## config.mk

```make
export PLATFORM = asap7
export DESIGN_NAME = dha_src_arbiter
export DESIGN_NICKNAME = d
export VERILOG_FILES = /design/src/rtl/dha_arb_pack.sv /design/src/rtl/dha_rr_pick.sv /design/src/rtl/dha_src_arbiter.sv
export SDC_FILE = /design/constraint.sdc
export NUM_CORES = 1
export LEC_CHECK = 0
export BUFFER_PORTS_ARGS = -buffer_cell BUFx2_ASAP7_75t_R
export CAP_MARGIN = 20
export CORE_ASPECT_RATIO = 1.5
export CORE_MARGIN = 3
export CORE_UTILIZATION = 37
export CORNER = BC
export CTS_CLUSTER_DIAMETER = 5
export DETAILED_ROUTE_END_ITERATION = 16
export PLACE_DENSITY = 0.8
export SYNTH_ARGS = -nofsm -noshare
export SYNTH_HDL_FRONTEND = slang
export SYNTH_SLANG_ARGS = --single-unit
```

## constraint.sdc

```tcl
# times in ps, capacitances in fF
create_clock -name clk -period 190 [get_ports clk]
set_clock_uncertainty 10 [all_clocks]
set_input_delay 38 -clock clk [delete_from_list [all_inputs] [get_ports clk]]
set_output_delay 38 -clock clk [all_outputs]
set_load 2 [all_outputs]
```

## src/rtl/dha_arb_pack.sv

```systemverilog
// Purpose: shared types, widths and helpers for the dynamic header adder source arbiter.
// Latency: n/a (declarations only).
// Backpressure: n/a.
// Contents: state_t, src_id_t, DATA_BITS / EMPTY_BITS for the default build,
//           min1_clog2() width helper and cyc_dist() round-robin distance helper.
package dha_arb_pack;

  localparam int DEF_DW_BYTES  = 4;
  localparam int DEF_NUM_SRC   = 4;
  localparam int DEF_MAX_STALL = 64;

  // Width of an index/count field that must be at least one bit wide.
  function automatic int min1_clog2(input int n);
    return (n > 1) ? $clog2(n) : 1;
  endfunction

  localparam int DATA_BITS   = 8 * DEF_DW_BYTES;
  localparam int EMPTY_BITS  = min1_clog2(DEF_DW_BYTES);
  localparam int SRC_ID_BITS = min1_clog2(DEF_NUM_SRC);

  typedef enum logic [1:0] {
    IDLE  = 2'd0,
    PKT   = 2'd1,
    ABORT = 2'd2
  } state_t;

  typedef logic [SRC_ID_BITS-1:0] src_id_t;

  // Number of steps going forward (cyclically) from 'from' to reach 'to'.
  function automatic int cyc_dist(input int from, input int to, input int n);
    return (to - from + n) % n;
  endfunction

endpackage

```

## src/rtl/dha_rr_pick.sv

```systemverilog
// Purpose: round-robin picker - first set request at or after rr_ptr_i, wrapping.
// Latency: purely combinational.
// Backpressure: none; caller decides when to register the pick.
// Ports: req_i (request vector), rr_ptr_i (priority start), found_o (any request), idx_o (winner).
module dha_rr_pick
  import dha_arb_pack::*;
#(
  parameter int NUM_SRC = DEF_NUM_SRC,
  localparam int IW = min1_clog2(NUM_SRC)
) (
  input  logic [NUM_SRC-1:0] req_i,
  input  logic [IW-1:0]      rr_ptr_i,
  output logic               found_o,
  output logic [IW-1:0]      idx_o
);

  int best;

  // Smallest cyclic distance from the pointer wins; strict '<' keeps the
  // first one found at each distance, and distances are all distinct anyway.
  always_comb begin
    found_o = 1'b0;
    idx_o   = '0;
    best    = NUM_SRC;
    for (int i = 0; i < NUM_SRC; i++) begin
      if (req_i[i] && (cyc_dist(int'(rr_ptr_i), i, NUM_SRC) < best)) begin
        best    = cyc_dist(int'(rr_ptr_i), i, NUM_SRC);
        idx_o   = IW'(i);
        found_o = 1'b1;
      end
    end
  end

endmodule

```

## src/rtl/dha_src_arbiter.sv

```systemverilog
// Purpose: packet-granular round-robin arbiter sharing one header-adder datapath among NUM_SRC sources.
// Latency: one idle (grant) cycle per packet, then zero-latency pass-through of the granted source.
// Backpressure: out_ready is forwarded combinationally to in_ready of the granted source only.
// Ports: clk/rst (sync, active-high); per-source in_valid/in_ready/in_sop/in_eop/in_data/in_empty;
//        out_valid/out_ready/out_sop/out_eop/out_data/out_empty/out_src_id/out_err to the adder; busy.
// Option: define DHA_ARB_WATCHDOG_EN to add the stall watchdog, ABORT state and per-source drain.
module dha_src_arbiter
  import dha_arb_pack::*;
#(
  parameter int DATA_WIDTH_IN_BYTES = DEF_DW_BYTES,
  parameter int NUM_SRC             = DEF_NUM_SRC,
  parameter int MAX_STALL           = DEF_MAX_STALL,
  localparam int DW_BITS = 8 * DATA_WIDTH_IN_BYTES,
  localparam int EW      = min1_clog2(DATA_WIDTH_IN_BYTES),
  localparam int IW      = min1_clog2(NUM_SRC)
) (
  input  logic                            clk,
  input  logic                            rst,
  input  logic [NUM_SRC-1:0]              in_valid,
  output logic [NUM_SRC-1:0]              in_ready,
  input  logic [NUM_SRC-1:0]              in_sop,
  input  logic [NUM_SRC-1:0]              in_eop,
  input  logic [NUM_SRC-1:0][DW_BITS-1:0] in_data,
  input  logic [NUM_SRC-1:0][EW-1:0]      in_empty,
  output logic                            out_valid,
  input  logic                            out_ready,
  output logic                            out_sop,
  output logic                            out_eop,
  output logic [DW_BITS-1:0]              out_data,
  output logic [EW-1:0]                   out_empty,
  output logic [IW-1:0]                   out_src_id,
  output logic                            out_err,
  output logic                            busy
);

  state_t          state_q, state_d;
  logic [IW-1:0]   gnt_q, gnt_d;
  logic [IW-1:0]   rr_ptr_q, rr_ptr_d;
  logic [NUM_SRC-1:0] req;
  logic            found;
  logic [IW-1:0]   pick_idx;
  logic            eop_hs;
  logic [IW-1:0]   ptr_after_gnt;
  logic            stall_hit;
  logic [NUM_SRC-1:0] drain;

`ifdef DHA_ARB_WATCHDOG_EN
  localparam int SW = $clog2(MAX_STALL + 1);

  logic [SW-1:0]      stall_q, stall_d;
  logic [NUM_SRC-1:0] drain_q, drain_d;

  // Counts consecutive PKT cycles where the granted source has no beat.
  always_comb begin
    stall_d   = '0;
    stall_hit = 1'b0;
    if (state_q == PKT && !in_valid[gnt_q]) begin
      stall_d   = stall_q + SW'(1);
      stall_hit = (int'(stall_q) + 1 == MAX_STALL);
    end
  end

  // A source aborted by the watchdog keeps sending the rest of its packet;
  // those beats are swallowed until its EOP goes by.
  always_comb begin
    drain_d = drain_q;
    for (int i = 0; i < NUM_SRC; i++) begin
      if (drain_q[i] && in_valid[i] && in_eop[i]) drain_d[i] = 1'b0;
    end
    if (stall_hit) drain_d[gnt_q] = 1'b1;
  end

  always_ff @(posedge clk) begin
    if (rst) begin
      stall_q <= '0;
      drain_q <= '0;
    end else begin
      stall_q <= stall_d;
      drain_q <= drain_d;
    end
  end

  assign drain = drain_q;
`else
  logic [31:0] unused_max_stall;
  assign unused_max_stall = 32'(MAX_STALL);
  assign stall_hit        = 1'b0;
  assign drain            = '0;
`endif

  // Only packet starts compete; draining sources sit out.
  assign req = in_valid & in_sop & ~drain;

  dha_rr_pick #(
    .NUM_SRC (NUM_SRC)
  ) u_pick (
    .req_i    (req),
    .rr_ptr_i (rr_ptr_q),
    .found_o  (found),
    .idx_o    (pick_idx)
  );

  assign eop_hs        = (state_q == PKT) && in_valid[gnt_q] && in_eop[gnt_q] && out_ready;
  assign ptr_after_gnt = (gnt_q == IW'(NUM_SRC - 1)) ? '0 : gnt_q + IW'(1);

  // State register
  always_ff @(posedge clk) begin
    if (rst) begin
      state_q  <= IDLE;
      gnt_q    <= '0;
      rr_ptr_q <= '0;
    end else begin
      state_q  <= state_d;
      gnt_q    <= gnt_d;
      rr_ptr_q <= rr_ptr_d;
    end
  end

  // Next-state logic
  always_comb begin
    state_d  = state_q;
    gnt_d    = gnt_q;
    rr_ptr_d = rr_ptr_q;
    case (state_q)
      IDLE: begin
        if (found) begin
          state_d = PKT;
          gnt_d   = pick_idx;
        end
      end
      PKT: begin
        if (eop_hs) begin
          state_d  = IDLE;
          rr_ptr_d = ptr_after_gnt;
        end else if (stall_hit) begin
          state_d = ABORT;
        end
      end
`ifdef DHA_ARB_WATCHDOG_EN
      ABORT: begin
        // The aborted packet counts as this source's turn.
        if (out_ready) begin
          state_d  = IDLE;
          rr_ptr_d = ptr_after_gnt;
        end
      end
`endif
      default: state_d = IDLE;
    endcase
  end

  // Output logic
  always_comb begin
    in_ready   = drain;
    out_valid  = 1'b0;
    out_sop    = 1'b0;
    out_eop    = 1'b0;
    out_data   = '0;
    out_empty  = '0;
    out_err    = 1'b0;
    out_src_id = gnt_q;
    busy       = (state_q != IDLE);
    case (state_q)
      PKT: begin
        out_valid       = in_valid[gnt_q];
        out_sop         = in_sop[gnt_q];
        out_eop         = in_eop[gnt_q];
        out_data        = in_data[gnt_q];
        out_empty       = in_empty[gnt_q];
        in_ready[gnt_q] = out_ready;
      end
`ifdef DHA_ARB_WATCHDOG_EN
      ABORT: begin
        // Synthetic terminating beat so the adder closes the packet cleanly.
        out_valid = 1'b1;
        out_eop   = 1'b1;
        out_err   = 1'b1;
      end
`endif
      default: ;
    endcase
  end

endmodule

```

==> metrics list, run 1 <==
- At the worst endpoint, the arrival time is 198 ps.
- After detailed routing, the average wire length per cell comes to 2.64 um.
- TritonCTS built the clock tree.
* Clock insertion delay at the later pin of the skew report: 27 ps
- Detailed-placement wirelength estimate: 1.31 mm
* Final slew viol count: 0
- Power spread over the standard cell area amounts to 11500 nW/um2.
- Critical path buffer and inverter count: 3
- Counting distinct cell types in the post-synthesis netlist gives 26.
* Count of H-tree levels built during CTS: 1
- Worst-margin pin slew: 42.6 ps
- Maximum VDD drop: 2350 uV
- Count of nets left with antenna violations after detail routing: 0
- The tightest min-delay check is of the input port to flop type.
- Proportion of layout cells with a drive suffix above 1: 77.0%
- The core region is 72.6 um2.
* Drt via density: 6.44
- Fin worst setup slack: -56.0 ps
* Failing checks: setup timing
- The flow ran to the end, but the final reports show violations.
- Across all layers, the routed design uses 3768 vias.
- In the routed design, unresolved DRC markers number 0.
* Slowest cell on the critical path: DFFHQNx2_ASAP7_75t_R
* Cell class contributing the biggest share of worst-path delay: buffers and inverters
* Share of flip-flops with an asynchronous set or reset: 0%
- Entering global routing, the biggest net connects 31 pins.
- CTS Root Buffer Type: BUFx2_ASAP7_75t_R
- The worst path uses 129% of the clock period.
* Quantity of I/O buffers inserted on ports: 194
- Final Hold Fails: 0
- After detailed placement, the total cell area comes to 44.7 um2.
- Crit-path max FO: 13
- The worst path in the final design needs a cycle of 246 ps, including I/O delays and setup.
- The first TritonRoute pass finished after 4 iterations.
- Clock tree synthesis inserted a total of 3 buffers.
- Endpoints failing setup: 45
- In this run, placement finished with an instance count of 568.
- The completed layout was analyzed and its total power is 0.575 mW.
- Clock edge transition at the registers on the reported setup and hold paths: 10 ps
- Detailed Route WL: 1.54 mm
- For this configuration, the core starts out at a cell density of 38.8%.
- Maximum number of buffers from clock root to sink: 2
- After filler insertion, the fill cell instance count of the layout stands at 416.
- Number of DRC violations after detailed-routing iteration 0: 113
- Largest cells by area after synthesis: AND2x2_ASAP7_75t_R (21%), AO21x1_ASAP7_75t_R (21%), OA211x2_ASAP7_75t_R (18%)
- Std-Cell Rows: 38
* Main flop type after synthesis: DFFHQNx1_ASAP7_75t_R
- From left edge to right edge, the die measures 13.1 um.
* Final weighted congestion of routability-driven global placement: 0.584
* Cell Chain, Critical Path: BUFx6f -> BUFx12f -> AND2x2 -> AO21x1 -> OR2x2 -> OA211x2 -> BUFx3
* Overall die area: 219 um2
- In the global route stage, overall resource usage came out at 7.82%.
- The clock net in this run drives a total of 5 sinks.
* Share of the synthesized area in the top cell type: 21.5%
- The number of nets handed over by synthesis was 453.
- Hold slack: 12.8 ps
* Startpoint kind of the worst setup timing path: flop
* Synth Cell Area: 28.1 um2
- Non-filler instance count after layout: 585
- The biggest area contributor in the post-synthesis netlist is AND2x2_ASAP7_75t_R.
- After clock tree synthesis, the flow added hold-fix buffers numbering 0.
- 0 antenna diodes ended up in the layout.
* Type of the worst setup path: flop to primary output
* F_max: 4.06 GHz
* GRT Residual Overflow: 0
* Sequential element share of the synthesized area: 5.18%
- Setup total negative slack on the finished layout was measured at -2051 ps.
- In the final design database the tool counted 661 nets.
- Wire length of the first global-routing pass: 2.12 mm
* Leakage power total: 40.1 nW
- The number of global-route vias before repair came to 3601.
- Delay of the slowest cell on the worst path: 45 ps
- Critical path capture point type: primary output
- The die is 16.7 um tall.
- From synthesis to final layout, the design area changed by 78.1%.
* I/O pin total: 196
- Average cell area after synthesis: 0.0932 um2
* Synth Instances: 302
- In this run the tightest slew margin relative to its limit is 86.7%.
* Setup repair after global routing missed its margin: true
* Yosys warnings: 1
* Number of storage elements in the synthesis netlist: 5
- At the worst endpoint, the required time is 142 ps.
- Max-capacitance violation count: 0
- Design area: 50.1 um2
==> routing by layer <==
metal	up-vias	track usage, %	wire length, um
M2	1763	10.6	359
M5	8	11.3	372
M1	1461	-	-
M6	8	0	0
M4	165	5.39	238
M7	-	0	0
M3	363	12.5	572
==> cell type report <==
type | count | area (um2) | area share [%]
timing repair buffer | 233 | 21.4 | 42.7
tie | 1 | 0.0437 | 0.0873
sequential | 5 | 1.49 | 2.97
clock buffer | 4 | 0.292 | 0.582
tap | 76 | 2.22 | 4.42
inverter | 17 | 0.875 | 1.75
multi-input combinational | 249 | 23.8 | 47.5
==> report_power, final <==
group | switching [mW] | internal, mW
Sequential | 0.00411 | 0.0446
Combinational | 0.174 | 0.306
Clock | 0.0185 | 0.0276
==> synthesized netlist by cell type, types with 2 or more instances <==
| library cell | n |
|---|---|
| BUFx6f_ASAP7_75t_R | 2 |
| OR2x2_ASAP7_75t_R | 34 |
| AND4x1_ASAP7_75t_R | 4 |
| BUFx2_ASAP7_75t_R | 27 |
| OA21x2_ASAP7_75t_R | 2 |
| DFFHQNx1_ASAP7_75t_R | 5 |
| OA211x2_ASAP7_75t_R | 44 |
| NAND2x1_ASAP7_75t_R | 10 |
| AND2x2_ASAP7_75t_R | 69 |
| AO21x1_ASAP7_75t_R | 69 |
| OR3x1_ASAP7_75t_R | 4 |
| AND3x1_ASAP7_75t_R | 3 |
| INVx1_ASAP7_75t_R | 16 |
==> cell usage in the layout (no fill, tap or decap), drive strengths merged <==
master | netlist | routed
NOR2 | 1 | 1
BUF | 30 | 237
OA22 | 1 | 1
OR2 | 34 | 34
AO221 | 1 | 1
OR3 | 4 | 4
OA21 | 2 | 2
DFFHQN | 5 | 5
AO21 | 69 | 69
AO32 | 1 | 1
TIELO | 1 | 1
XOR2 | 1 | 1
OAI21 | 1 | 1
AOI21 | 1 | 1
AND4 | 4 | 4
OR4 | 1 | 1
OR5 | 1 | 1
OA211 | 44 | 44
AO22 | 1 | 1
INV | 17 | 17
NAND2 | 10 | 10
AND3 | 3 | 3
AND2 | 69 | 69
==> per-stage QoR <==
| step | setup slack, ps | utilization [%] |
|---|---|---|
| after global routing | -59.1 | 69.1 |
| after CTS | -52.0 | 65.7 |
| after global placement | -26.7 | 61.7 |
| final | -56.0 | 69.1 |
| after detailed placement | -28.7 | 61.7 |
| after floorplan | -11.3 | - |
==> cell families (layout without fill, tap and decap cells) <==
group           Yosys count  after routing  share of synthesized area [%]
compound gates          121            121                           43.2
xor+xnor                  1              1                          0.570
buf+inv                  47            254                           11.1
flops                     5              5                           5.18
other cells               1              1                          0.155
simple gates            127            127                           39.8
==> timing repair <==
action,4_1_cts,5_1_grt
setup buffers,3,5
pin swaps,1,6
setup endpoints to repair,45,45
gates cloned,6,0
gates resized for setup,58,50
==> worst paths after layout <==
kind            startpoint            end  slack, ps  cells past startpoint
max reg2reg  out_src_id[1]    rr_ptr_q[1]        -25                      7
min                    rst  out_src_id[1]         13                      2
min reg2reg    rr_ptr_q[1]    rr_ptr_q[1]         53                      2
max          out_src_id[1]    out_data[4]        -56                      7
==> state kept, by name, summed over array words and instances (netlist names) <==
register	count
out_src_id	2
rr_ptr_q	2
state_q	1
No activity file was read; power rests on OpenSTA's default activity.
==> run 2, diff against run 1 <==
--- a/config.mk
+++ b/config.mk
@@ -5,11 +5,12 @@
 export SDC_FILE = /design/constraint.sdc
 export NUM_CORES = 1
 export LEC_CHECK = 0
+export ABC_AREA = 1
 export BUFFER_PORTS_ARGS = -buffer_cell BUFx2_ASAP7_75t_R
 export CAP_MARGIN = 20
 export CORE_ASPECT_RATIO = 1.5
 export CORE_MARGIN = 3
-export CORE_UTILIZATION = 37
+export CORE_UTILIZATION = 34
 export CORNER = BC
 export CTS_CLUSTER_DIAMETER = 5
 export DETAILED_ROUTE_END_ITERATION = 16
==> metrics list, run 2 <==
* Crit-path max FO: 38 (was 13)
- Required time reported for the critical path endpoint: 142 ps (about the same)
- Count of H-tree levels built during CTS: 1 (unchanged)
- The M2 layer wirelength in the final routing was 342 um (was 359 um).
* Power density of the placed cells: 10700 nW/um2 (was 11500 nW/um2)
* Worst slew margin relative to its limit: 86.8% (was 86.7%)
- The layout cell share with drive strength beyond 1 is 69.4% (was 77.0%).
- The leakage power was 24.8 nW (was 40.1 nW).
- The share of synthesized area occupied by flip-flops and latches is 6.24% (was 5.18%).
- The wire length on M4 was 238 um (unchanged).
* Overall Global Routing Usage: 7.70% (was 7.82%)
- Failing checks: setup timing (unchanged).
- The average cell area after synthesis was 0.116 um2 (was 0.0932 um2).
* Relative contribution of combinational cells to total power: 78.9% (was 83.5%)
- Std-Cell Rows: 36 (was 38)
- Largest cells by area after synthesis: AO22x1_ASAP7_75t_R (39%), OA21x2_ASAP7_75t_R (16%), DFFHQNx1_ASAP7_75t_R (6.2%) (was AND2x2_ASAP7_75t_R (21%), AO21x1_ASAP7_75t_R (21%), OA211x2_ASAP7_75t_R (18%)).
- Slowest cell on the critical path: DFFHQNx1_ASAP7_75t_R (was DFFHQNx2_ASAP7_75t_R)
- Hold-critical path depth: 2 (unchanged)
* Die Width: 12.8 um (was 13.1 um)
- Number of CTS-inserted buffers: 3 (unchanged)
* Ranking of synthesized cells by instance count: AO22x1_ASAP7_75t_R (70), OA21x2_ASAP7_75t_R (36), BUFx2_ASAP7_75t_R (17) (was AND2x2_ASAP7_75t_R (69), AO21x1_ASAP7_75t_R (69), OA211x2_ASAP7_75t_R (44))
- Layout overhead on the synthesized area: 74.4% (was 78.1%)
- Yosys warnings: 1 (unchanged)
- The total placed cells including tap cells was 459 (was 568).
- The post-route minimum period was 231 ps (was 246 ps).
- Leading cell type in the layout, fill and taps excluded: BUFx2_ASAP7_75t_R (unchanged)
- Synth Instances: 201 (was 302)
* Count leader, synth: AO22x1_ASAP7_75t_R
- Net switching fraction of the power: 38.1% (was 34.2%)
- The routing usage on M3 came to 12.4% (was 12.5%).
- Detailed Route WL: 1.39 mm (was 1.54 mm)
- Drt via density: 6.51 (was 6.44)
* Synth Cell Area: 23.4 um2 (was 28.1 um2)
- Count of nets left with antenna violations after detail routing: 0 (unchanged)
- The final routed wire length divided by cell count is 2.97 um (was 2.64 um).
* Net load switching power: 0.167 mW (was 0.197 mW)
- Worst-margin pin slew: 42.4 ps (was 42.6 ps)
- The first-pass GRT wire length is 1.93 mm (was 2.12 mm).
* Worst path arrival time: 183 ps (was 198 ps)
* Hold buffer count at cts: 0 (unchanged)
- Endpoints failing setup: 43 (was 45)
- The number of different library cells in the post-synthesis netlist was 26 (unchanged).
- The critical path's largest stage delay is 42 ps (was 45 ps).
- Non-filler instance count after layout: 468 (was 585)
- Overall die area: 206 um2 (was 219 um2)
- The kind of end point of the critical path is a primary output (unchanged).
- Quantity of I/O buffers inserted on ports: 194 (unchanged)
- The final number of hold-violating endpoints was 0 (unchanged).
- The initial core utilization was 35.9% (was 38.8%).
- Commonest non-fill, non-tap cells in the layout: BUFx2_ASAP7_75t_R (185), AO22x1_ASAP7_75t_R (69), OA21x2_ASAP7_75t_R (36) (was BUFx2_ASAP7_75t_R (162), AO21x1_ASAP7_75t_R (69), AND2x2_ASAP7_75t_R (64)).
* I/O pin total: 196 (unchanged)
- Type of the worst min-delay path: input port to flop (unchanged)
- Total Negative Setup Slacks: -1475 ps (was -2051 ps)
- Via count: 3047 (was 3768)
- The total congestion overflow after global routing came to 0 (unchanged).
- The register share of total power came to 11.0% (was 8.5%).
- The worst reg2reg path depth came to 8 (was 7).
- The final total power is 0.438 mW (was 0.575 mW).
- Number of DRC violations after detailed routing: 0 (unchanged)
- The number of global-route vias before repair came to 3141 (was 3601).
- Detailed-routed wire length on M3: 516 um (was 572 um)
- Post-Synthesis Net Count: 352 (was 453)
- The number of pins with negative max-slew slack in the final report was 0 (unchanged).
* Die Y: 16.2 um (was 16.7 um)
- Number of storage elements in the synthesis netlist: 5 (unchanged)
- Clock power share: 10.1% (was 8.0%)
- Maximum VDD drop: 2060 uV (was 2350 uV)
- Max-capacitance violation count: 0 (unchanged)
- The post-CTS clock slew at the launch and capture registers of the worst setup and hold paths is 9 ps (was 10 ps).
- The period utilization was 121% (was 129%).
- Hold slack: 13.4 ps (was 12.8 ps)
- The layout net count is 548 (was 661).
* Maximum number of pins on one net before global-route repair: 39 (was 31)
- Final weighted congestion of routability-driven global placement: 0.592 (was 0.584)
- Clk sink count: 5 (unchanged)
* Startpoint kind of the worst setup timing path: flop (unchanged)
* Main flop type after synthesis: DFFHQNx1_ASAP7_75t_R (unchanged)
* DR pass1 iterations: 4 (unchanged)
- The antenna cell count was 0 (unchanged).
* TritonCTS clock tree: done (unchanged)
* Number of DRC violations after detailed-routing iteration 0: 76 (was 113)
* CORE AREA: 65.1 um2 (was 72.6 um2)
* Setup repair after global routing missed its margin: true (unchanged)
- The internal power contribution is 0.271 mW (was 0.378 mW).
- The share of synthesized flip-flops with an asynchronous set or reset was 0% (unchanged).
* Maximum number of buffers from clock root to sink: 2 (unchanged)
- Run status: complete, but fails checks (unchanged)
- CTS Root Buffer Type: BUFx2_ASAP7_75t_R (unchanged)
- Type of the worst setup path: flop to primary output (unchanged)
- The top cell type by total area after synthesis was AO22x1_ASAP7_75t_R (was AND2x2_ASAP7_75t_R).
* Fin worst setup slack: -40.8 ps (was -56.0 ps)
- The maximum clock frequency was 4.33 GHz (was 4.06 GHz).
- Cell Chain, Critical Path: BUFx3 -> AND2x6 -> AO22x1 -> OA21x2 -> BUFx2 (was BUFx6f -> BUFx12f -> AND2x2 -> AO21x1 -> OR2x2 -> OA211x2 -> BUFx3)
- GR peak layer: M3 (unchanged)
- The clock latency at the later pin of the worst-skew pair came to 26 ps (was 27 ps).
- The HPWL reported at the end of detailed placement was 1.24 mm (was 1.31 mm).
- M4 usage in global routing: 6.15% (was 5.39%)
- The share of Yosys cell area claimed by the top area cell type was 39.3% (was 21.5%).
* Grt M2 use: 11.0% (was 10.6%)
==> run 2: area by class of cell <==
class                      instances  area [um2]
fill                             388        24.3
multi-input combinational        163        19.3
timing repair buffer             216        17.1
tap                               72        2.10
sequential                         5        1.47
inverter                           7       0.408
clock buffer                       4       0.292
tie                                1      0.0437
==> run 2: repair_timing <==
action	4_1_cts	5_1_grt
resized for setup	9	22
pin swaps	0	0
cloned	0	2
setup buffers	2	1
setup endpoints to repair	44	44
==> run 2: power by group through the flow <==
| stage | Sequential [mW] | Combinational (mW) | Clock, mW |
|---|---|---|---|
| after floorplan | 0.0479 | 0.209 | 0 |
| after global placement | 0.0489 | 0.324 | 0 |
| after global routing | 0.0483 | 0.361 | 0.0474 |
| final | 0.0481 | 0.346 | 0.0442 |
| after detailed placement | 0.0491 | 0.327 | 0 |
| after CTS | 0.0481 | 0.334 | 0.0447 |
==> run 2: cells by family after synthesis <==
logic type / count (synthesis) / synth area share, %
other: 1 / 0.187
DFF: 5 / 6.24
buffers and inverters: 32 / 11.4
and+or+nand+nor: 35 / 15.8
AOI/OAI and AO/OA: 128 / 66.4
==> run 2: critical path: cells and delay by family, from the launching register on <==
family	cells	cell delay, ps
flops	1	42
compound gates	2	42
buf+inv	2	37
simple gates	1	25
==> run 2: final timing paths <==
check,startpoint,end,slack (ps)
hold reg to reg,rr_ptr_q[1],rr_ptr_q[1],42
hold / removal,rst,out_src_id[0],13
setup reg to reg,out_src_id[0],rr_ptr_q[0],-4
setup / recovery,out_src_id[0],out_data[6],-41
==> run 2: stage by stage <==
| stage | area (um2) | worst slack, ps | utilization (%) |
|---|---|---|---|
| 2_1_floorplan | 23.9 | -2.94 | - |
| 3_3_place_gp | 39.3 | -9.01 | 60.3 |
| 3_5_place_dp | 39.3 | -12.2 | 60.3 |
| 4_1_cts | 39.9 | -38.5 | 61.3 |
| 5_1_grt | 40.8 | -46.4 | 62.6 |
| 6_report | 40.8 | -40.8 | 62.6 |
==> run 2: per-layer routing <==
| layer | part of all wire, % | up-vias |
|---|---|---|
| M1 | - | 1164 |
| M2 | 25 | 1451 |
| M3 | 37 | 294 |
| M4 | 17 | 138 |
| M5 | 21 | 0 |
| M6 | 0 | 0 |
| M7 | 0 | - |
==> run 3, diff against run 2 <==
--- a/config.mk
+++ b/config.mk
@@ -15,6 +15,7 @@
 export CTS_CLUSTER_DIAMETER = 5
 export DETAILED_ROUTE_END_ITERATION = 16
 export PLACE_DENSITY = 0.8
+export REMOVE_ABC_BUFFERS = 1
 export SYNTH_ARGS = -nofsm -noshare
 export SYNTH_HDL_FRONTEND = slang
 export SYNTH_SLANG_ARGS = --single-unit
==> metrics list, run 3 (same netlist as run 2, synthesis figures left out) <==
- Startpoint kind of the worst setup timing path: flop (unchanged)
* Maximum VDD drop: 1960 uV (was 2060 uV)
* Drt via density: 6.69 (was 6.51)
- The smallest hold slack came to 14.1 ps (was 13.4 ps).
- Cell class contributing the biggest share of worst-path delay: buffers and inverters (was compound AO/OA/AOI/OAI gates)
- Routed wire per std cell: 2.93 um (was 2.97 um)
* DR pass1 iterations: 2 (was 4)
- Setup repair after global routing missed its margin: true (unchanged)
- The total track usage is 7.44% (was 7.70%).
- Detailed-placement wirelength estimate: 1.20 mm (was 1.24 mm)
* Origin of the critical flop-to-flop path: out_src_id[0] (unchanged)
- Critical hold path startpoint: rst (unchanged)
- Cell repeated most along the worst path: BUFx6f_ASAP7_75t_R
- Number of DRC violations after detailed routing: 0 (unchanged)
- The most common cell after layout, fill and taps aside is BUFx2_ASAP7_75t_R (unchanged).
* Endpoints failing setup: 43 (unchanged)
* Slowest cell on the critical path: DFFHQNx1_ASAP7_75t_R (unchanged)
- The layout cell share with drive strength beyond 1 was 70.6% (was 69.4%).
- Placed instance count: 463 (was 459)
* Fin crit share: 121% (about the same)
* Die Y: 16.2 um (unchanged)
- Fill cell count: 371 (was 388)
- Worst-case hold path end point: rr_ptr_q[1] (was out_src_id[0])
- Clock edge transition at the registers on the reported setup and hold paths: 9 ps (about the same)
- The post-route minimum period came to 230 ps (was 231 ps).
* Worst slew margin relative to its limit: 86.7% (was 86.8%)
- Power density of the placed cells: 10900 nW/um2 (was 10700 nW/um2)
* Fraction of the core area covered by cells at the end of the flow: 63.6% (was 62.6%)
* Detailed Route WL: 1.39 mm (about the same)
* Pwr Total: 0.451 mW (was 0.438 mW)
- Endpoint of the worst-slack reg-to-reg timing path: rr_ptr_q[0] (unchanged)
- The M4 layer usage reported by global route was 4.55% (was 6.15%).
- Non-filler instance count after layout: 473 (was 468)
- Type of the worst setup path: flop to primary output (unchanged)
- Failing checks: setup timing (unchanged)
- The layout net count is 553 (was 548).
- Critical path buffer and inverter count: 4 (was 2)
- Run status: complete, but fails checks (unchanged).
- Max-capacitance violation count: 0 (unchanged)
* Worst path arrival time: 182 ps (was 183 ps)
- Maximum number of buffers from clock root to sink: 2 (unchanged)
- The leakage power is 25.7 nW (was 24.8 nW).
* CORE AREA: 65.1 um2 (unchanged)
* Cell Chain, Critical Path: BUFx3 -> BUFx6f -> NOR2x2 -> BUFx6f -> AO22x1 -> OA21x2 -> BUFx2 (was BUFx3 -> AND2x6 -> AO22x1 -> OA21x2 -> BUFx2)
- The classification of the worst-slack hold path is input port to flop (unchanged).
- The maximum level of the CTS H-tree came to 1 (unchanged).
- The number of clock sinks seen by CTS came to 5 (unchanged).
* Worst-margin pin slew: 42.6 ps (was 42.4 ps)
- Design area: 41.4 um2 (was 40.8 um2)
- Crit-path max FO: 13 (was 38)
* Final weighted congestion of routability-driven global placement: 0.569 (was 0.592)
- Hold buffer count at cts: 0 (unchanged)
* Maximum number of pins on one net before global-route repair: 27 (was 39)
- The placement-stage cell area came to 39.7 um2 (was 39.3 um2).
- The clock latency at the later pin of the worst-skew pair was 27 ps (was 26 ps).
* Grt M2 use: 12.6% (was 11.0%)
* Depth of the worst register-to-register path: 10 (was 8)
- Std-Cell Rows: 36 (unchanged)
- The CTS tree is done (unchanged).
* Overall die area: 206 um2 (unchanged)
* Commonest non-fill, non-tap cells in the layout: BUFx2_ASAP7_75t_R (184), AO22x1_ASAP7_75t_R (65), OA21x2_ASAP7_75t_R (36) (was BUFx2_ASAP7_75t_R (185), AO22x1_ASAP7_75t_R (69), OA21x2_ASAP7_75t_R (36))
* Placement-stage worst setup slack: -10.9 ps (was -12.2 ps)
- I/O pin total: 196 (unchanged)
- Hold-critical path depth: 2 (unchanged)
- The worst setup path startpoint is out_src_id[0] (unchanged).
- The routing usage on M3 was 11.7% (was 12.4%).
- The area added between synthesis and finish came to 77.1% (was 74.4%).
- Final Hold Fails: 0 (unchanged)
* Critical path capture point type: primary output (unchanged)
- The number of pins with negative max-slew slack in the final report came to 0 (unchanged).
- The port buffer count was 194 (unchanged).
- Register-to-register setup slack: -2 ps (was -4 ps)
- The final setup TNS is -1462 ps (was -1475 ps).
- Starting Density: 35.9% (unchanged)
- Required time reported for the critical path endpoint: 142 ps (about the same)
- CTS Root Buffer Type: BUFx2_ASAP7_75t_R (unchanged)
- The antenna cell count came to 0 (unchanged).
- Fin worst setup slack: -40.1 ps (was -40.8 ps)
* Count of nets left with antenna violations after detail routing: 0 (unchanged)
* Die Width: 12.8 um (unchanged)
- F_max: 4.35 GHz (was 4.33 GHz)
* Wire length of the first global-routing pass: 1.85 mm (was 1.93 mm)
- The total congestion overflow after global routing is 0 (unchanged).
* Delay of the slowest cell on the worst path: 39 ps (was 42 ps)
* Number of DRC violations after detailed-routing iteration 0: 41 (was 76)
* Via count: 3164 (was 3047)
* Number of CTS-inserted buffers: 3 (unchanged)
* Via count of the first global-routing pass: 2977 (was 3141)
* GR peak layer: M2 (was M3)
## run 3: cell count changes in the layout (fill, tap and decap cells not counted), sizes merged
cell | previous run | this run
AND2 | 8 | 11
BUF | 220 | 222
## run 3: worst register-to-register path, stage delays in order, from the launching register on
cell and delay (ps):
DFFHQNx1_ASAP7_75t_R 38, BUFx3_ASAP7_75t_R 19, BUFx6f_ASAP7_75t_R 13, NOR2x2_ASAP7_75t_R 13
BUFx3_ASAP7_75t_R 20, AOI22x1_ASAP7_75t_R 9, AND2x4_ASAP7_75t_R 17, BUFx4f_ASAP7_75t_R 15
NOR2x2_ASAP7_75t_R 11, NAND2x1_ASAP7_75t_R 9, AOI21x1_ASAP7_75t_R 9
## run 3: timing repair
item                       4_1_cts  5_1_grt
resized for setup               18       14
pin swaps                        0        3
cloned                           3        2
setup buffers                    1        0
setup endpoints to repair       44       44
## run 3: worst max path at each step
| stage | slack, ps | depth (start not counted) | to |
|---|---|---|---|
| CTS | -41 | 7 | out_sop |
| detailed placement | -11 | 6 | out_eop |
| floorplan | -56 | 7 | rr_ptr_q[0] |
| global placement | -10 | 5 | out_sop |
| global route | -46 | 7 | out_data[25] |
| finish | -40 | 7 | out_empty[1] |
## run 3: cell type report
type,instances,area [um2],area share (%)
Tie cell,1,0.0437,0.106
Tap cell,72,2.10,5.07
Multi-Input combinational cell,166,19.8,47.8
Timing Repair Buffer,218,17.3,41.8
Sequential cell,5,1.46,3.52
Inverter,7,0.408,0.986
Clock buffer,4,0.292,0.704
## run 3: layer usage
layer  part of all wire, %  wire [um]  vias to the layer above
M4                      14        193                      127
M2                      29        405                     1560
M1                       -          -                     1177
M5                      20        279                        2
M7                       0          0                        -
M6                       0          0                        0
M3                      37        506                      298
## run 3: report_power, final
part	internal [mW]	switching (mW)
clock network	0.0276	0.0178
registers	0.0438	0.00180
logic	0.207	0.153
total	0.278	0.172
